[src/rtl/slv_guard_rst_seq.sv]
// Recovery sequencer for a misbehaving AXI subordinate: isolate new requests,
// drain outstanding transactions (bounded), hold the subordinate in reset, release.
module slv_guard_rst_seq #(
  parameter int MaxOutstanding = 16,
  parameter int DrainCycles    = 1024,
  parameter int CntWidth       = 16,
  parameter int OutW           = $clog2(MaxOutstanding + 1)
) (
  input  logic                clk_i,
  input  logic                rst_i,
  input  logic                rst_req_i,
  input  logic [CntWidth-1:0] rst_len_i,
  input  logic                aw_valid_i,
  input  logic                aw_ready_i,
  input  logic                ar_valid_i,
  input  logic                ar_ready_i,
  input  logic                b_valid_i,
  input  logic                b_ready_i,
  input  logic                r_valid_i,
  input  logic                r_ready_i,
  input  logic                r_last_i,
  input  logic                clr_i,
  output logic                isolate_o,
  output logic                slv_rst_o,
  output logic                busy_o,
  output logic                done_o,
  output logic                drain_to_o,
  output logic [OutW-1:0]     wr_out_o,
  output logic [OutW-1:0]     rd_out_o
);

  typedef enum logic [2:0] {
    IDLE,
    ISOLATE,
    RESET,
    RELEASE,
    WAIT_DEASSERT
  } state_e;

  localparam logic [OutW-1:0]     OutMax    = OutW'(MaxOutstanding);
  localparam logic [CntWidth-1:0] DrainLast = CntWidth'(DrainCycles - 1);

  state_e              state;
  logic [CntWidth-1:0] timer;
  logic [CntWidth-1:0] rst_len_eff;
  logic                wr_inc, wr_dec, rd_inc, rd_dec;
  logic                drained;

  assign wr_inc      = aw_valid_i & aw_ready_i;
  assign wr_dec      = b_valid_i & b_ready_i;
  assign rd_inc      = ar_valid_i & ar_ready_i;
  assign rd_dec      = r_valid_i & r_ready_i & r_last_i;
  assign drained     = (wr_out_o == '0) && (rd_out_o == '0);
  // A zero hold length still pulses the subordinate reset for one cycle.
  assign rst_len_eff = (rst_len_i == '0) ? CntWidth'(1) : rst_len_i;

  // Outstanding counters: saturating, simultaneous inc/dec cancel, cleared while in RESET.
  // NOTE: sequential state uses non-blocking assignments only, so every register
  // samples pre-edge values and simulation order between blocks cannot matter.
  always_ff @(posedge clk_i or posedge rst_i) begin
    if (rst_i) begin
      wr_out_o <= '0;
      rd_out_o <= '0;
    end else if (state == RESET) begin
      wr_out_o <= '0;
      rd_out_o <= '0;
    end else begin
      if (wr_inc && !wr_dec && wr_out_o != OutMax)
        wr_out_o <= wr_out_o + OutW'(1);
      else if (wr_dec && !wr_inc && wr_out_o != '0)
        wr_out_o <= wr_out_o - OutW'(1);

      if (rd_inc && !rd_dec && rd_out_o != OutMax)
        rd_out_o <= rd_out_o + OutW'(1);
      else if (rd_dec && !rd_inc && rd_out_o != '0)
        rd_out_o <= rd_out_o - OutW'(1);
    end
  end

  always_ff @(posedge clk_i or posedge rst_i) begin
    if (rst_i) begin
      state      <= IDLE;
      timer      <= '0;
      isolate_o  <= 1'b0;
      slv_rst_o  <= 1'b0;
      busy_o     <= 1'b0;
      done_o     <= 1'b0;
      drain_to_o <= 1'b0;
    end else begin
      done_o <= 1'b0;
      if (clr_i) drain_to_o <= 1'b0;

      unique case (state)
        IDLE: begin
          timer <= '0;
          if (rst_req_i) begin
            state     <= ISOLATE;
            isolate_o <= 1'b1;
            busy_o    <= 1'b1;
          end
        end
        ISOLATE: begin
          // Later assignment to drain_to_o lets a timeout win over a same-cycle clear.
          if (drained || timer == DrainLast) begin
            state     <= RESET;
            timer     <= rst_len_eff;
            slv_rst_o <= 1'b1;
            if (!drained) drain_to_o <= 1'b1;
          end else begin
            timer <= timer + CntWidth'(1);
          end
        end
        RESET: begin
          if (timer == CntWidth'(1)) begin
            state     <= RELEASE;
            slv_rst_o <= 1'b0;
          end else begin
            timer <= timer - CntWidth'(1);
          end
        end
        RELEASE: begin
          state     <= WAIT_DEASSERT;
          isolate_o <= 1'b0;
        end
        WAIT_DEASSERT: begin
          // Parking here until the request drops prevents a stuck request from retriggering.
          if (!rst_req_i) begin
            state  <= IDLE;
            busy_o <= 1'b0;
            done_o <= 1'b1;
          end
        end
        default: state <= IDLE;
      endcase
    end
  end

endmodule

[config.mk]
export PLATFORM = ihp-sg13g2
export DESIGN_NAME = slv_guard_rst_seq
export DESIGN_NICKNAME = d
export VERILOG_FILES = /design/src/rtl/slv_guard_rst_seq.sv
export SDC_FILE = /design/constraint.sdc
export NUM_CORES = 1
export LEC_CHECK = 0
export BUFFER_PORTS_ARGS = -buffer_cell sg13g2_buf_1
export CAP_MARGIN = 40
export CORE_AREA = 18 18 114 117
export DETAILED_ROUTE_END_ITERATION = 8
export DIE_AREA = 0 0 132 135
export PLACE_DENSITY_LB_ADDON = 0.08
export SETUP_SLACK_MARGIN = 0.5
export SYNTH_ARGS = -nofsm -noshare
export SYNTH_HDL_FRONTEND = slang
export SYNTH_SLANG_ARGS = --single-unit
[constraint.sdc]
create_clock -name clk_i -period 1.1 [get_ports clk_i]
set_input_delay 0.22 -clock clk_i [delete_from_list [all_inputs] [get_ports clk_i]]
set_output_delay 0.22 -clock clk_i [all_outputs]
set_load 0.02 [all_outputs]
-- After elaboration in Yosys (flattened, before gate mapping)
Cells that the tools add are included.
- input port bits: 29
- output and inout bits: 15
- word-level logic and storage cells: 92
- bits in registers: 34
- add/subtract/negate cells: 6
- bitwise logic cells: 5
- multiplexer cells: 28
- equality and inequality tests: 13
- reductions and logical operators: 31
- operator list (cell ; count):
    $mux W16 ; 3
    $pmux W16 S3 ; 1
    $mux W5 ; 6
    $add A16 B1 Y16 const B ; 1
    $eq A16 B1 Y1 const B ; 1
    $eq A16 B10 Y1 const B ; 1
    $logic_not A16 Y1 ; 1
    $sub A16 B1 Y16 const B ; 1
    $pmux W3 S5 ; 1
    $mux W3 ; 4
    $add A5 B1 Y5 const B ; 2
    $logic_not A5 Y1 ; 2
    $mux W1 ; 10
    $ne A5 B5 Y1 const B ; 2
    $reduce_bool A5 Y1 ; 2
    $sub A5 B1 Y5 const B ; 2
    $logic_and A1 B1 Y1 ; 9
    $reduce_bool A3 Y1 ; 3
    $ne A2 B2 Y1 const B ; 4
    $eq A3 B2 Y1 const B ; 2
    $pmux W1 S2 ; 3
    $reduce_and A3 Y1 ; 2
    $reduce_bool A2 Y1 ; 3
    $and A1 B1 Y1 ; 5
    other kinds (8) ; 12

-- Logic depth before layout (Yosys ltp)
Gate-level depths: netlist of the first run.
- depth after elaboration: 7
- depth in mapped cells: 8
- depth with buffers taken out: 6

-- Least setup slack after synthesis of the first run
OpenSTA, ideal clock, no wires.
- path kind: register to register
- start: register rd_out_o[0]
- end: register rd_out_o[2]
- library setup time: 128 ps
- period minus slack after synthesis: 1316 ps
- data required time: 972 ps
- path slack: -216 ps
- cell stages (with the launch flop): 8
- data arrival time: 1187 ps
- path buffers: 1
- path through: dfrbpq_1 -> buf_4 -> nor4_2 -> a221oi_1 -> mux2_1 -> nor3_1 -> a21oi_1 -> o21ai_1
- word-level cells in the longest chain between the ends: 4
- elaborated cells on any way between the ends: 10
- classes of those cells: 2 x add/sub; 1 x eq/ne; 3 x mux; 4 x reduce/logical
- ends and longest elaborated chain (element ; line ; source):
    start, declared ; 29 ; output logic [OutW-1:0] rd_out_o
    start signal, assigned ; 74 ; rd_out_o <= rd_out_o + OutW'(1);
    start signal, assigned ; 76 ; rd_out_o <= rd_out_o - OutW'(1);
    $sub A5 B1 Y5 / $ne A5 B5 Y1 (equally long branches) ; 76, 73 ;
    $mux W5 / $logic_and A1 B1 Y1 (equally long branches) ; 75, 73 ;
    $mux W5 ; 73 ; if (rd_inc && !rd_dec && rd_out_o != OutMax)
    $mux W5 ; 64 ; end else if (state == RESET) begin
Parallel ways exist; a longest one is shown, timed or not. The select of a mux whose other input is x is not followed.
A chain may end at the register's enable or synchronous reset.

-- Worst setup path after layout of the first run
- start: register rd_out_o[0]
- end: register rd_out_o[3]
Same word-level chain as after synthesis.

==> results.yml, run 1 <==
status:
  outcome: "complete, but fails checks"
  violations: "negative setup slack"
sta:
  finalCritPeriodShare_pct: 130
  finalSetupViolCount: 29
  rsz0062_at_grt: "yes"
  worst_slew_pin_slew_ns: 0.240
  tns_ns: -5.90
  period_needed_ns: 1.43
  setup_ws_ns: -0.333
  drv_fanout: 0
  finalMaxSlewViolations: 0
  slew-limit-headroom_pct: 90.4
  whs_ns: 0.179
  max_freq_mhz: 698
  hold_viol: 0
  clock_skew_ns: 0.00914
setup_path:
  cp_max_fo: 4
  start_kind: "flop"
  crit_required_ns: 1.20
  critPathBufInv: 4
  worst_path_max_delay_cell: "nor4_2"
  path_cells: "buf_8, nor4_2, a221oi_1, buf_2, buf_1, buf_2, o21ai_1, nand2b_1, o21ai_1"
  crit_path_end_kind: "flop"
  crit_path_max_incr_delay_ns: 0.21
  arrival_ns: 1.54
  critical_path_class: "reg2reg"
  crit_family: "compound AO/OA/AOI/OAI gates"
route:
  num_vias: 3514
  vias_per_cell: 6.59
  route.detailed.drc: 0
  metal2_length_um: 6860
  top_layer: "Metal5"
  drt-total-wl_um: 14200
  drtIter0Drc: 342
  dr_wl_metal3_um: 5860
  wire_per_inst_um: 26.6
  wl_metal4_um: 1420
  antenna_left: 0
  dr.pass1.iters: 5
yosys:
  syn_avg_cell_area_um2: 14.0
  synth.distinct_cells: 32
  ys_seq_elements: 34
  synth.area.top_cells: "dfrbpq_1 (35%), o21ai_1 (8.8%), nand2_1 (5.1%), nor2_1 (3.5%), a21oi_1 (3.4%)"
  ys_seq_area_share_pct: 35.1
  synthXorXnorAreaFrac_pct: 4.59
  synth_area_mm2: 0.00474
  synth_mux_area_share_pct: 3.06
  yosysTopAreaCell: "dfrbpq_1"
  synth_comb_area_leader: "simple AND/OR/NAND/NOR gates"
  netlist_instances: 339
  synth-compound-area-share_pct: 18.7
  synth_top_area_share_pct: 35.1
  yosys_warnings: 1
  synth-simple-area-share_pct: 33.3
  synth_ff_type: "dfrbpq_1"
  synth_nets: 368
place:
  gp_congestion: 0.477
  dpl.cell_count: 477
  port_buffers: 43
  dpl.hpwl_um: 9210
clock_network:
  clkTransAtPathRegs_ns: 0.05
  numCtsBuffers: 9
  cts_tree: "done"
  clkLatencyLatePin_ns: 0.23
  root_buffer: "buf_4"
  htreeDepth: 3
  cts_sinks: 34
  clock_tree.buffer_depth: 2
floorplan:
  rows: 25
  core_mm2: 0.00903
  die_x_um: 132
  die_area_mm2: 0.0178
  die_h_um: 135
  pin_count: 44
  nWellTaps: 0
  start_util_pct: 52.5
global_route:
  grt_first_pass_wirelength_um: 20400
  grt_usage_pct: 10.2
  grt_max_degree: 9
  antenna_found_initial: 0
  grt_pass1_vias: 3236
  globalRouteOverflowTotal: 0
flow_run:
  drv_cap: 0
final_layout:
  fin_cells: 533
  final_nets: 557
  diodes: 0
  syn_to_final_growth_pct: 49.2
  drive_above_1_share_pct: 25.0
power_and_ir_drop:
  peakVddDrop_mv: 7.83
  p_total_mw: 6.43
  leakagePower_nw: 187
  power_density_mw_per_mm2: 909
min_path:
  hold_path.class: "in2reg"
metal layers:
layer   track usage [%]  up-vias
Metal1                -     1644
Metal2             27.3     1628
Metal3             15.1      238
Metal4           0.0819        4
Metal5                0        -
sequential cells by signal, indices dropped and copies added, names as in the netlist:
register,flops
busy_o,1
done_o,1
drain_to_o,1
isolate_o,1
rd_out_o,5
slv_rst_o,1
state,3
timer,16
wr_out_o,5
tightest hold or removal path, delay by kind of cell:
kind                   cells  cell delay (ns)
and+or+nand+nor            1             0.07
AOI/OAI and AO/OA          1             0.04
buffers and inverters      1             0.05
cells in the mapped netlist (8+ instances only):
library cell and count:
dfrbpq_1 34, nor4_1 10, nand3_1 14, nor2_1 23, xnor2_1 11, o21ai_1 46
a22oi_1 13, inv_1 10, nor3_1 15, and2_1 15, nand4_1 9, nand2_1 33
buf_1 10, nand2b_1 14, a21oi_1 18, mux2_1 8
where the power goes:
group / total [mW] / switching (mW) / internal (mW)
Sequential: 2.42 / 0.241 / 2.18
Combinational: 3.34 / 1.56 / 1.79
Clock: 0.670 / 0.343 / 0.327
Total: 6.43 / 2.14 / 4.29
per-stage QoR:
| stage | area (µm²) | utilization, % | setup slack, ns |
|---|---|---|---|
| after floorplan | 4890 | - | -0.120 |
| after global placement | 5840 | 64.7 | -0.213 |
| after detailed placement | 5840 | 64.7 | -0.201 |
| after CTS | 6760 | 74.9 | -0.149 |
| after global routing | 7080 | 78.4 | -0.429 |
| final | 7080 | 78.4 | -0.333 |
path summary, 6_finish.rpt:
path	from	end	slack, ns	depth (start not counted)
setup / recovery	rd_out_o[0]$_DFFE_PP0P_	rd_out_o[3]$_DFFE_PP0P_	-0.33	9
hold / removal	clr_i	drain_to_o$_DFF_PP0_	0.18	3
setup reg to reg	rd_out_o[0]$_DFFE_PP0P_	rd_out_o[3]$_DFFE_PP0P_	-0.33	9
hold reg to reg	busy_o$_DFFE_PP0P_	busy_o$_DFFE_PP0P_	0.35	2
max in group asynchronous	rst_i	wr_out_o[2]$_DFFE_PP0P_	0.56	3
min in group asynchronous	rst_i	timer[4]$_DFFE_PP0P_	0.24	2
cells by family after synthesis:
logic type	Yosys count
muxes	8
and+or+nand+nor	165
AOI/OAI and AO/OA	89
xor gates and xnor gates	15
buffers and inverters	28
DFF	34
layout by cell type, fill, tap and decap left out, types with 8 or more instances in the layout:
| cell type | Yosys | routed |
|---|---|---|
| nand4_1 | 9 | 9 |
| buf_1 | 10 | 128 |
| nor4_2 | 6 | 8 |
| buf_2 | 2 | 31 |
| xnor2_1 | 11 | 11 |
| nand2b_1 | 14 | 14 |
| inv_1 | 10 | 14 |
| nor4_1 | 10 | 8 |
| and2_1 | 15 | 15 |
| a22oi_1 | 13 | 13 |
| buf_4 | 4 | 15 |
| dfrbpq_1 | 34 | 12 |
| nor3_1 | 15 | 12 |
| o21ai_1 | 46 | 46 |
| mux2_1 | 8 | 8 |
| buf_8 | 2 | 25 |
| nor2_1 | 23 | 18 |
| dfrbpq_2 | 0 | 22 |
| nand3_1 | 14 | 14 |
| a21oi_1 | 18 | 14 |
| nand2_1 | 33 | 26 |
what timing repair did:
| item | CTS | global route |
|---|---|---|
| hold buffers | 0 | 0 |
| pin swaps | 30 | 23 |
| setup buffers | 27 | 13 |
| endpoints found under the setup margin | 49 | 49 |
| resized for setup | 89 | 24 |
final cells by class:
class,count,area [µm²]
multi-input combinational,277,2940
timing repair buffer,196,2200
fill,373,1950
sequential,34,1710
clock buffer,10,138
inverter,10,61.7
clock inverter,6,32.7
(Power assumes the default switching activity.)
==> run 2: changes to the inputs <==
- RECOVER_POWER: not set -> 100
==> run 2 against run 1 <==
  * The flow still finishes with violations (negative setup slack)
  * Design area down 0.77%
  * Register-to-register slack lost 0.02 ns
  * Hold slack about the same
  * Fmax down 1.1%
  * Clock power is 1% lower
  * First-iteration DRC count decreased by 2.6%
  * Critical path type unchanged
  * Largest power group unchanged
==> results.yml, run 2 (synthesized netlist as in run 1, its figures left out) <==
route:
  drt-total-wl_um: 14200
  drtIter0Drc: 333
  dr.pass1.iters: 5
  route.detailed.drc: 0
  num_vias: 3513
  wire_per_inst_um: 26.6
  antenna_left: 0
  vias_per_cell: 6.59
sta:
  period_needed_ns: 1.45
  clock_skew_ns: 0.00865
  finalSetupViolCount: 29
  worst_slew_pin_slew_ns: 0.269
  rsz0062_at_grt: "yes"
  hold_viol: 0
  whs_ns: 0.179
  slew-limit-headroom_pct: 89.3
  drv_fanout: 0
  finalCritPeriodShare_pct: 132
  finalMaxSlewViolations: 0
  setup_ws_ns: -0.348
  max_freq_mhz: 690
global_route:
  antenna_found_initial: 0
  grt_usage_pct: 10.2
  grt_first_pass_wirelength_um: 20400
  globalRouteOverflowTotal: 0
  grt_pass1_vias: 3236
  grt_max_degree: 9
clock_network:
  cts.hold.buffers_added: 0
  cts_tree: "done"
  cts_sinks: 34
  htreeDepth: 3
  clkLatencyLatePin_ns: 0.23
  root_buffer: "buf_4"
  clkTransAtPathRegs_ns: 0.05
  clock_tree.buffer_depth: 2
  numCtsBuffers: 9
power_and_ir_drop:
  leakagePower_nw: 187
  peakVddDrop_mv: 7.80
  power_density_mw_per_mm2: 909
floorplan:
  pin_count: 44
  start_util_pct: 52.5
  die_x_um: 132
  die_h_um: 135
  core_mm2: 0.00903
  die_area_mm2: 0.0178
  nWellTaps: 0
  rows: 25
final_layout:
  top_regs: "timer: 16 flops, rd_out_o: 5 flops, wr_out_o: 5 flops"
  layout_common_cells: "buf_1 (131), o21ai_1 (46), buf_2 (30), nand2_1 (26), buf_8 (23)"
  syn_to_final_growth_pct: 48.1
  diodes: 0
  top_register: "timer"
  final_common_cell: "buf_1"
  final_nets: 557
  largest_reg_flops: 16
  drive_above_1_share_pct: 22.7
place:
  gp_congestion: 0.477
  dpl.hpwl_um: 9210
  dp_slack_ns: -0.201
  port_buffers: 43
setup_path:
  critical_path_class: "reg2reg"
  crit_path_end_kind: "flop"
  critPathBufInv: 4
  cp_max_fo: 4
  path_cells: "buf_8, nor4_2, a221oi_1, buf_2, buf_1, buf_2, o21ai_1, nand2b_1, o21ai_1"
  crit_family: "compound AO/OA/AOI/OAI gates"
  crit_required_ns: 1.20
  start_kind: "flop"
  worst_path_max_delay_cell: "nor4_2"
  crit_path_max_incr_delay_ns: 0.22
  arrival_ns: 1.55
status:
  outcome: "complete, but fails checks"
  violations: "negative setup slack"
flow_run:
  drv_cap: 0
min_path:
  hold_path.class: "in2reg"
-- run 2: final timing paths --
kind                                          from                 endpoint  slack (ns)  cells after the start
setup / recovery           rd_out_o[0]$_DFFE_PP0P_  rd_out_o[3]$_DFFE_PP0P_       -0.35                      9
setup reg to reg           rd_out_o[0]$_DFFE_PP0P_  rd_out_o[3]$_DFFE_PP0P_       -0.35                      9
hold reg to reg                 busy_o$_DFFE_PP0P_       busy_o$_DFFE_PP0P_        0.37                      2
max in group asynchronous                    rst_i    slv_rst_o$_DFFE_PP0P_        0.44                      3
min in group asynchronous                    rst_i     timer[4]$_DFFE_PP0P_        0.33                      2
hold / removal                               clr_i     drain_to_o$_DFF_PP0_        0.18                      3
-- run 2: per-layer routing --
metal / vias up / wire length (µm) / global-route usage [%]
Metal1: 1643 / - / -
Metal2: 1621 / 6830 / 27.3
Metal3: 241 / 5830 / 15.1
Metal4: 8 / 1470 / 0.0819
Metal5: - / 63 / 0
-- run 2: layout make-up --
class,instances,area [µm²]
clock buffers,10,138
clock inverters,6,32.7
fillers,382,2000
inverters,10,56.2
multi-input cells,277,2940
flip-flops and latches,34,1690
repair buffers,196,2160
-- run 2: stage by stage --
stage / instance area [µm²] / setup TNS (ns) / util, % / instances / power (mW)
2_1_floorplan: 4890 / -1.77 / - / 339 / 3.85
3_3_place_gp: 5840 / -3.60 / 64.7 / 477 / 4.48
3_5_place_dp: 5840 / -3.50 / 64.7 / 477 / 4.52
4_1_cts: 6760 / -2.69 / 74.9 / 520 / 5.87
5_1_grt: 7020 / -7.85 / 77.8 / 533 / 6.70
6_report: 7020 / -5.87 / 77.8 / 533 / 6.38
-- run 2: timing repair --
action                     4_1_cts  5_1_grt
setup endpoints to repair       49       49
gates resized for setup         89       24
pin swaps                       30       23
setup buffers                   27       13
-- run 2: power by group --
| part | total, mW | switching (mW) | internal (mW) |
|---|---|---|---|
| Sequential | 2.40 | 0.237 | 2.17 |
| Combinational | 3.32 | 1.55 | 1.77 |
| Clock | 0.662 | 0.336 | 0.327 |
| Total | 6.38 | 2.12 | 4.26 |
-- run 2: tightest hold or removal path, delay by kind of cell --
family / cells / cell delay (ns)
compound gates: 1 / 0.04
simple gates: 1 / 0.07
buf+inv: 1 / 0.05
==> run 3: changes to the inputs <==
--- a/config.mk
+++ b/config.mk
@@ -9,5 +9,5 @@
 export CAP_MARGIN = 40
-export CORE_AREA = 18 18 114 117
+export CORE_AREA = 18 18 112 115
 export DETAILED_ROUTE_END_ITERATION = 8
-export DIE_AREA = 0 0 132 135
+export DIE_AREA = 0 0 130 133
 export PLACE_DENSITY_LB_ADDON = 0.08
==> constraint.sdc (replaced) <==
create_clock -name clk_i -period 1.51 [get_ports clk_i]
set_input_delay 0.2265 -clock clk_i [delete_from_list [all_inputs] [get_ports clk_i]]
set_output_delay 0.2265 -clock clk_i [all_outputs]
set_load 0.02 [all_outputs]
==> run 3 against run 2 <==
  * The run now ends clean
  * Register-to-register slack better by 0.55 ns
  * Sequential cell count stayed put
  * Via count is 12% lower
  * Count of clock-buffer cells in the layout stayed put
  * Sequential share of layout area is 3.3 points higher
  * Wire length is 14% lower
  * Critical path type unchanged
  * Critical endpoint is now rd_out_o[4]$_DFFE_PP0P_
  * Largest cell class unchanged
==> results.yml, run 3 (synthesized netlist as in run 1, its figures left out) <==
status:
  outcome: "finished, final reports clean"
sta:
  slew-limit-headroom_pct: 88.6
  finalMaxSlewViolations: 0
  clock_skew_ns: 0.00929
  tns_ns: 0
  period_needed_ns: 1.31
  rsz0062_at_grt: "yes"
  finalSetupViolCount: 0
  finalCritPeriodShare_pct: 86.7
  hold_viol: 0
  drv_fanout: 0
  worst_slew_pin_slew_ns: 0.286
  max_freq_mhz: 764
setup_path:
  r2r_start: "rd_out_o[3]$_DFFE_PP0P_"
  start_kind: "flop"
  critical_path_class: "reg2reg"
  arrival_ns: 1.42
  cp_max_fo: 3
  crit_path_end_kind: "flop"
  rrSetupSlack_ns: 0.20
  crit_required_ns: 1.62
  critPathLaunch: "rd_out_o[3]$_DFFE_PP0P_"
clock_network:
  cts.hold.buffers_added: 0
  cts_sinks: 34
  clkTransAtPathRegs_ns: 0.04
  clkLatencyLatePin_ns: 0.23
  numCtsBuffers: 9
  cts_tree: "done"
  root_buffer: "buf_4"
  htreeDepth: 3
  clock_tree.buffer_depth: 2
route:
  route.detailed.drc: 0
  num_vias: 3106
  drtIter0Drc: 280
  wire_per_inst_um: 25.2
  drt-total-wl_um: 12200
  vias_per_cell: 6.39
  antenna_left: 0
  dr.pass1.iters: 6
power_and_ir_drop:
  power_switching_mw: 1.38
  switching_share_pct: 34.3
  clkPwrFrac_pct: 11.8
  power_density_mw_per_mm2: 650
  peakVddDrop_mv: 9.42
  seqPwrFrac_pct: 44.2
  leakagePower_nw: 199
  p_int_mw: 2.65
  pwr-share-comb_pct: 44.0
global_route:
  grt_first_pass_wirelength_um: 18600
  grt_pass1_vias: 2937
  globalRouteOverflowTotal: 0
  grt_max_degree: 9
  grt_usage_pct: 9.51
  antenna_found_initial: 0
final_layout:
  seq_area_mm2: 0.00170
  largest_reg_flops: 16
  final_nets: 510
  fill_cells: 470
  final_common_cell: "buf_1"
  top_regs: "timer: 16 flops, rd_out_o: 5 flops, wr_out_o: 5 flops"
  layout_common_cells: "buf_1 (119), o21ai_1 (46), nand2_1 (28), nor2_1 (18), dfrbpq_2 (18)"
  multi_input_comb_area_mm2: 0.00295
  diodes: 0
  top_register: "timer"
  fin_cells: 486
  drive_above_1_share_pct: 18.7
  syn_to_final_growth_pct: 30.8
floorplan:
  die_area_mm2: 0.0173
  start_util_pct: 53.6
  die_x_um: 130
  nWellTaps: 0
  pin_count: 44
  die_h_um: 133
  rows: 25
  core_mm2: 0.00885
place:
  port_buffers: 43
  gp_congestion: 0.518
  dpl.hpwl_um: 8300
  dpl.cell_count: 406
flow_run:
  drv_cap: 0
min_path:
  hold_path.startpoint: "clr_i"
  hold_path.class: "in2reg"
==> run 3: per-layer routing <==
| layer | routed length, µm | track usage [%] |
|---|---|---|
| Metal5 | 0 | 0 |
| Metal4 | 803 | 0 |
| Metal3 | 5170 | 14.0 |
| Metal2 | 6270 | 25.7 |
==> run 3: worst max-delay path, stage by stage, from the launching register on <==
cell and delay (ns):
dfrbpq_1 0.19, buf_2 0.08, nor4_1 0.22, a221oi_1 0.16, buf_1 0.11, nor3_2 0.13, buf_1 0.12, a21oi_2 0.04
xnor2_1 0.09, nor2_1 0.05
==> run 3: metrics by stage <==
| stage | cell area [µm²] | total power [mW] | hold slack (ns) | util, % | setup slack, ns |
|---|---|---|---|---|---|
| after floorplan | 4820 | 2.78 | 0.317 | - | 0.290 |
| after global placement | 5200 | 3.05 | 0.280 | 58.8 | 0.143 |
| after detailed placement | 5200 | 3.08 | 0.284 | 58.8 | 0.121 |
| after CTS | 6020 | 3.83 | 0.176 | 68.1 | 0.280 |
| after global routing | 6200 | 4.26 | 0.172 | 70.1 | 0.0893 |
| final | 6200 | 4.03 | 0.183 | 70.1 | 0.200 |
==> run 3: area by class of cell <==
| class | count | area share (%) |
|---|---|---|
| Inverter | 10 | 0.936 |
| Sequential cell | 34 | 27.4 |
| Timing Repair Buffer | 149 | 21.4 |
| Clock buffer | 10 | 2.22 |
| Clock inverter | 6 | 0.527 |
| Multi-Input combinational cell | 277 | 47.5 |
==> run 3: power groups by stage <==
stage          sequential (mW)  clock (mW)  combinational, mW
6_report                  1.78       0.474               1.78
5_1_grt                   1.81       0.522               1.93
4_1_cts                   1.78       0.480               1.57
3_5_place_dp              1.82           0               1.26
3_3_place_gp              1.81           0               1.24
2_1_floorplan             1.84           0              0.937
==> run 3: final timing paths <==
path                       cells past startpoint                 endpoint
hold reg to reg                                2     drain_to_o$_DFF_PP0_
min in group asynchronous                      2         done_o$_DFF_PP0_
max in group asynchronous                      3     timer[5]$_DFFE_PP0P_
hold / removal                                 3     drain_to_o$_DFF_PP0_
setup reg to reg                               9  rd_out_o[4]$_DFFE_PP0P_
setup / recovery                               9  rd_out_o[4]$_DFFE_PP0P_
==> run 3: timing repair <==
item,in CTS,in global routing
setup buffers,52,12
resized for setup,58,34
pin swaps,34,23
endpoints found under the setup margin,30,34
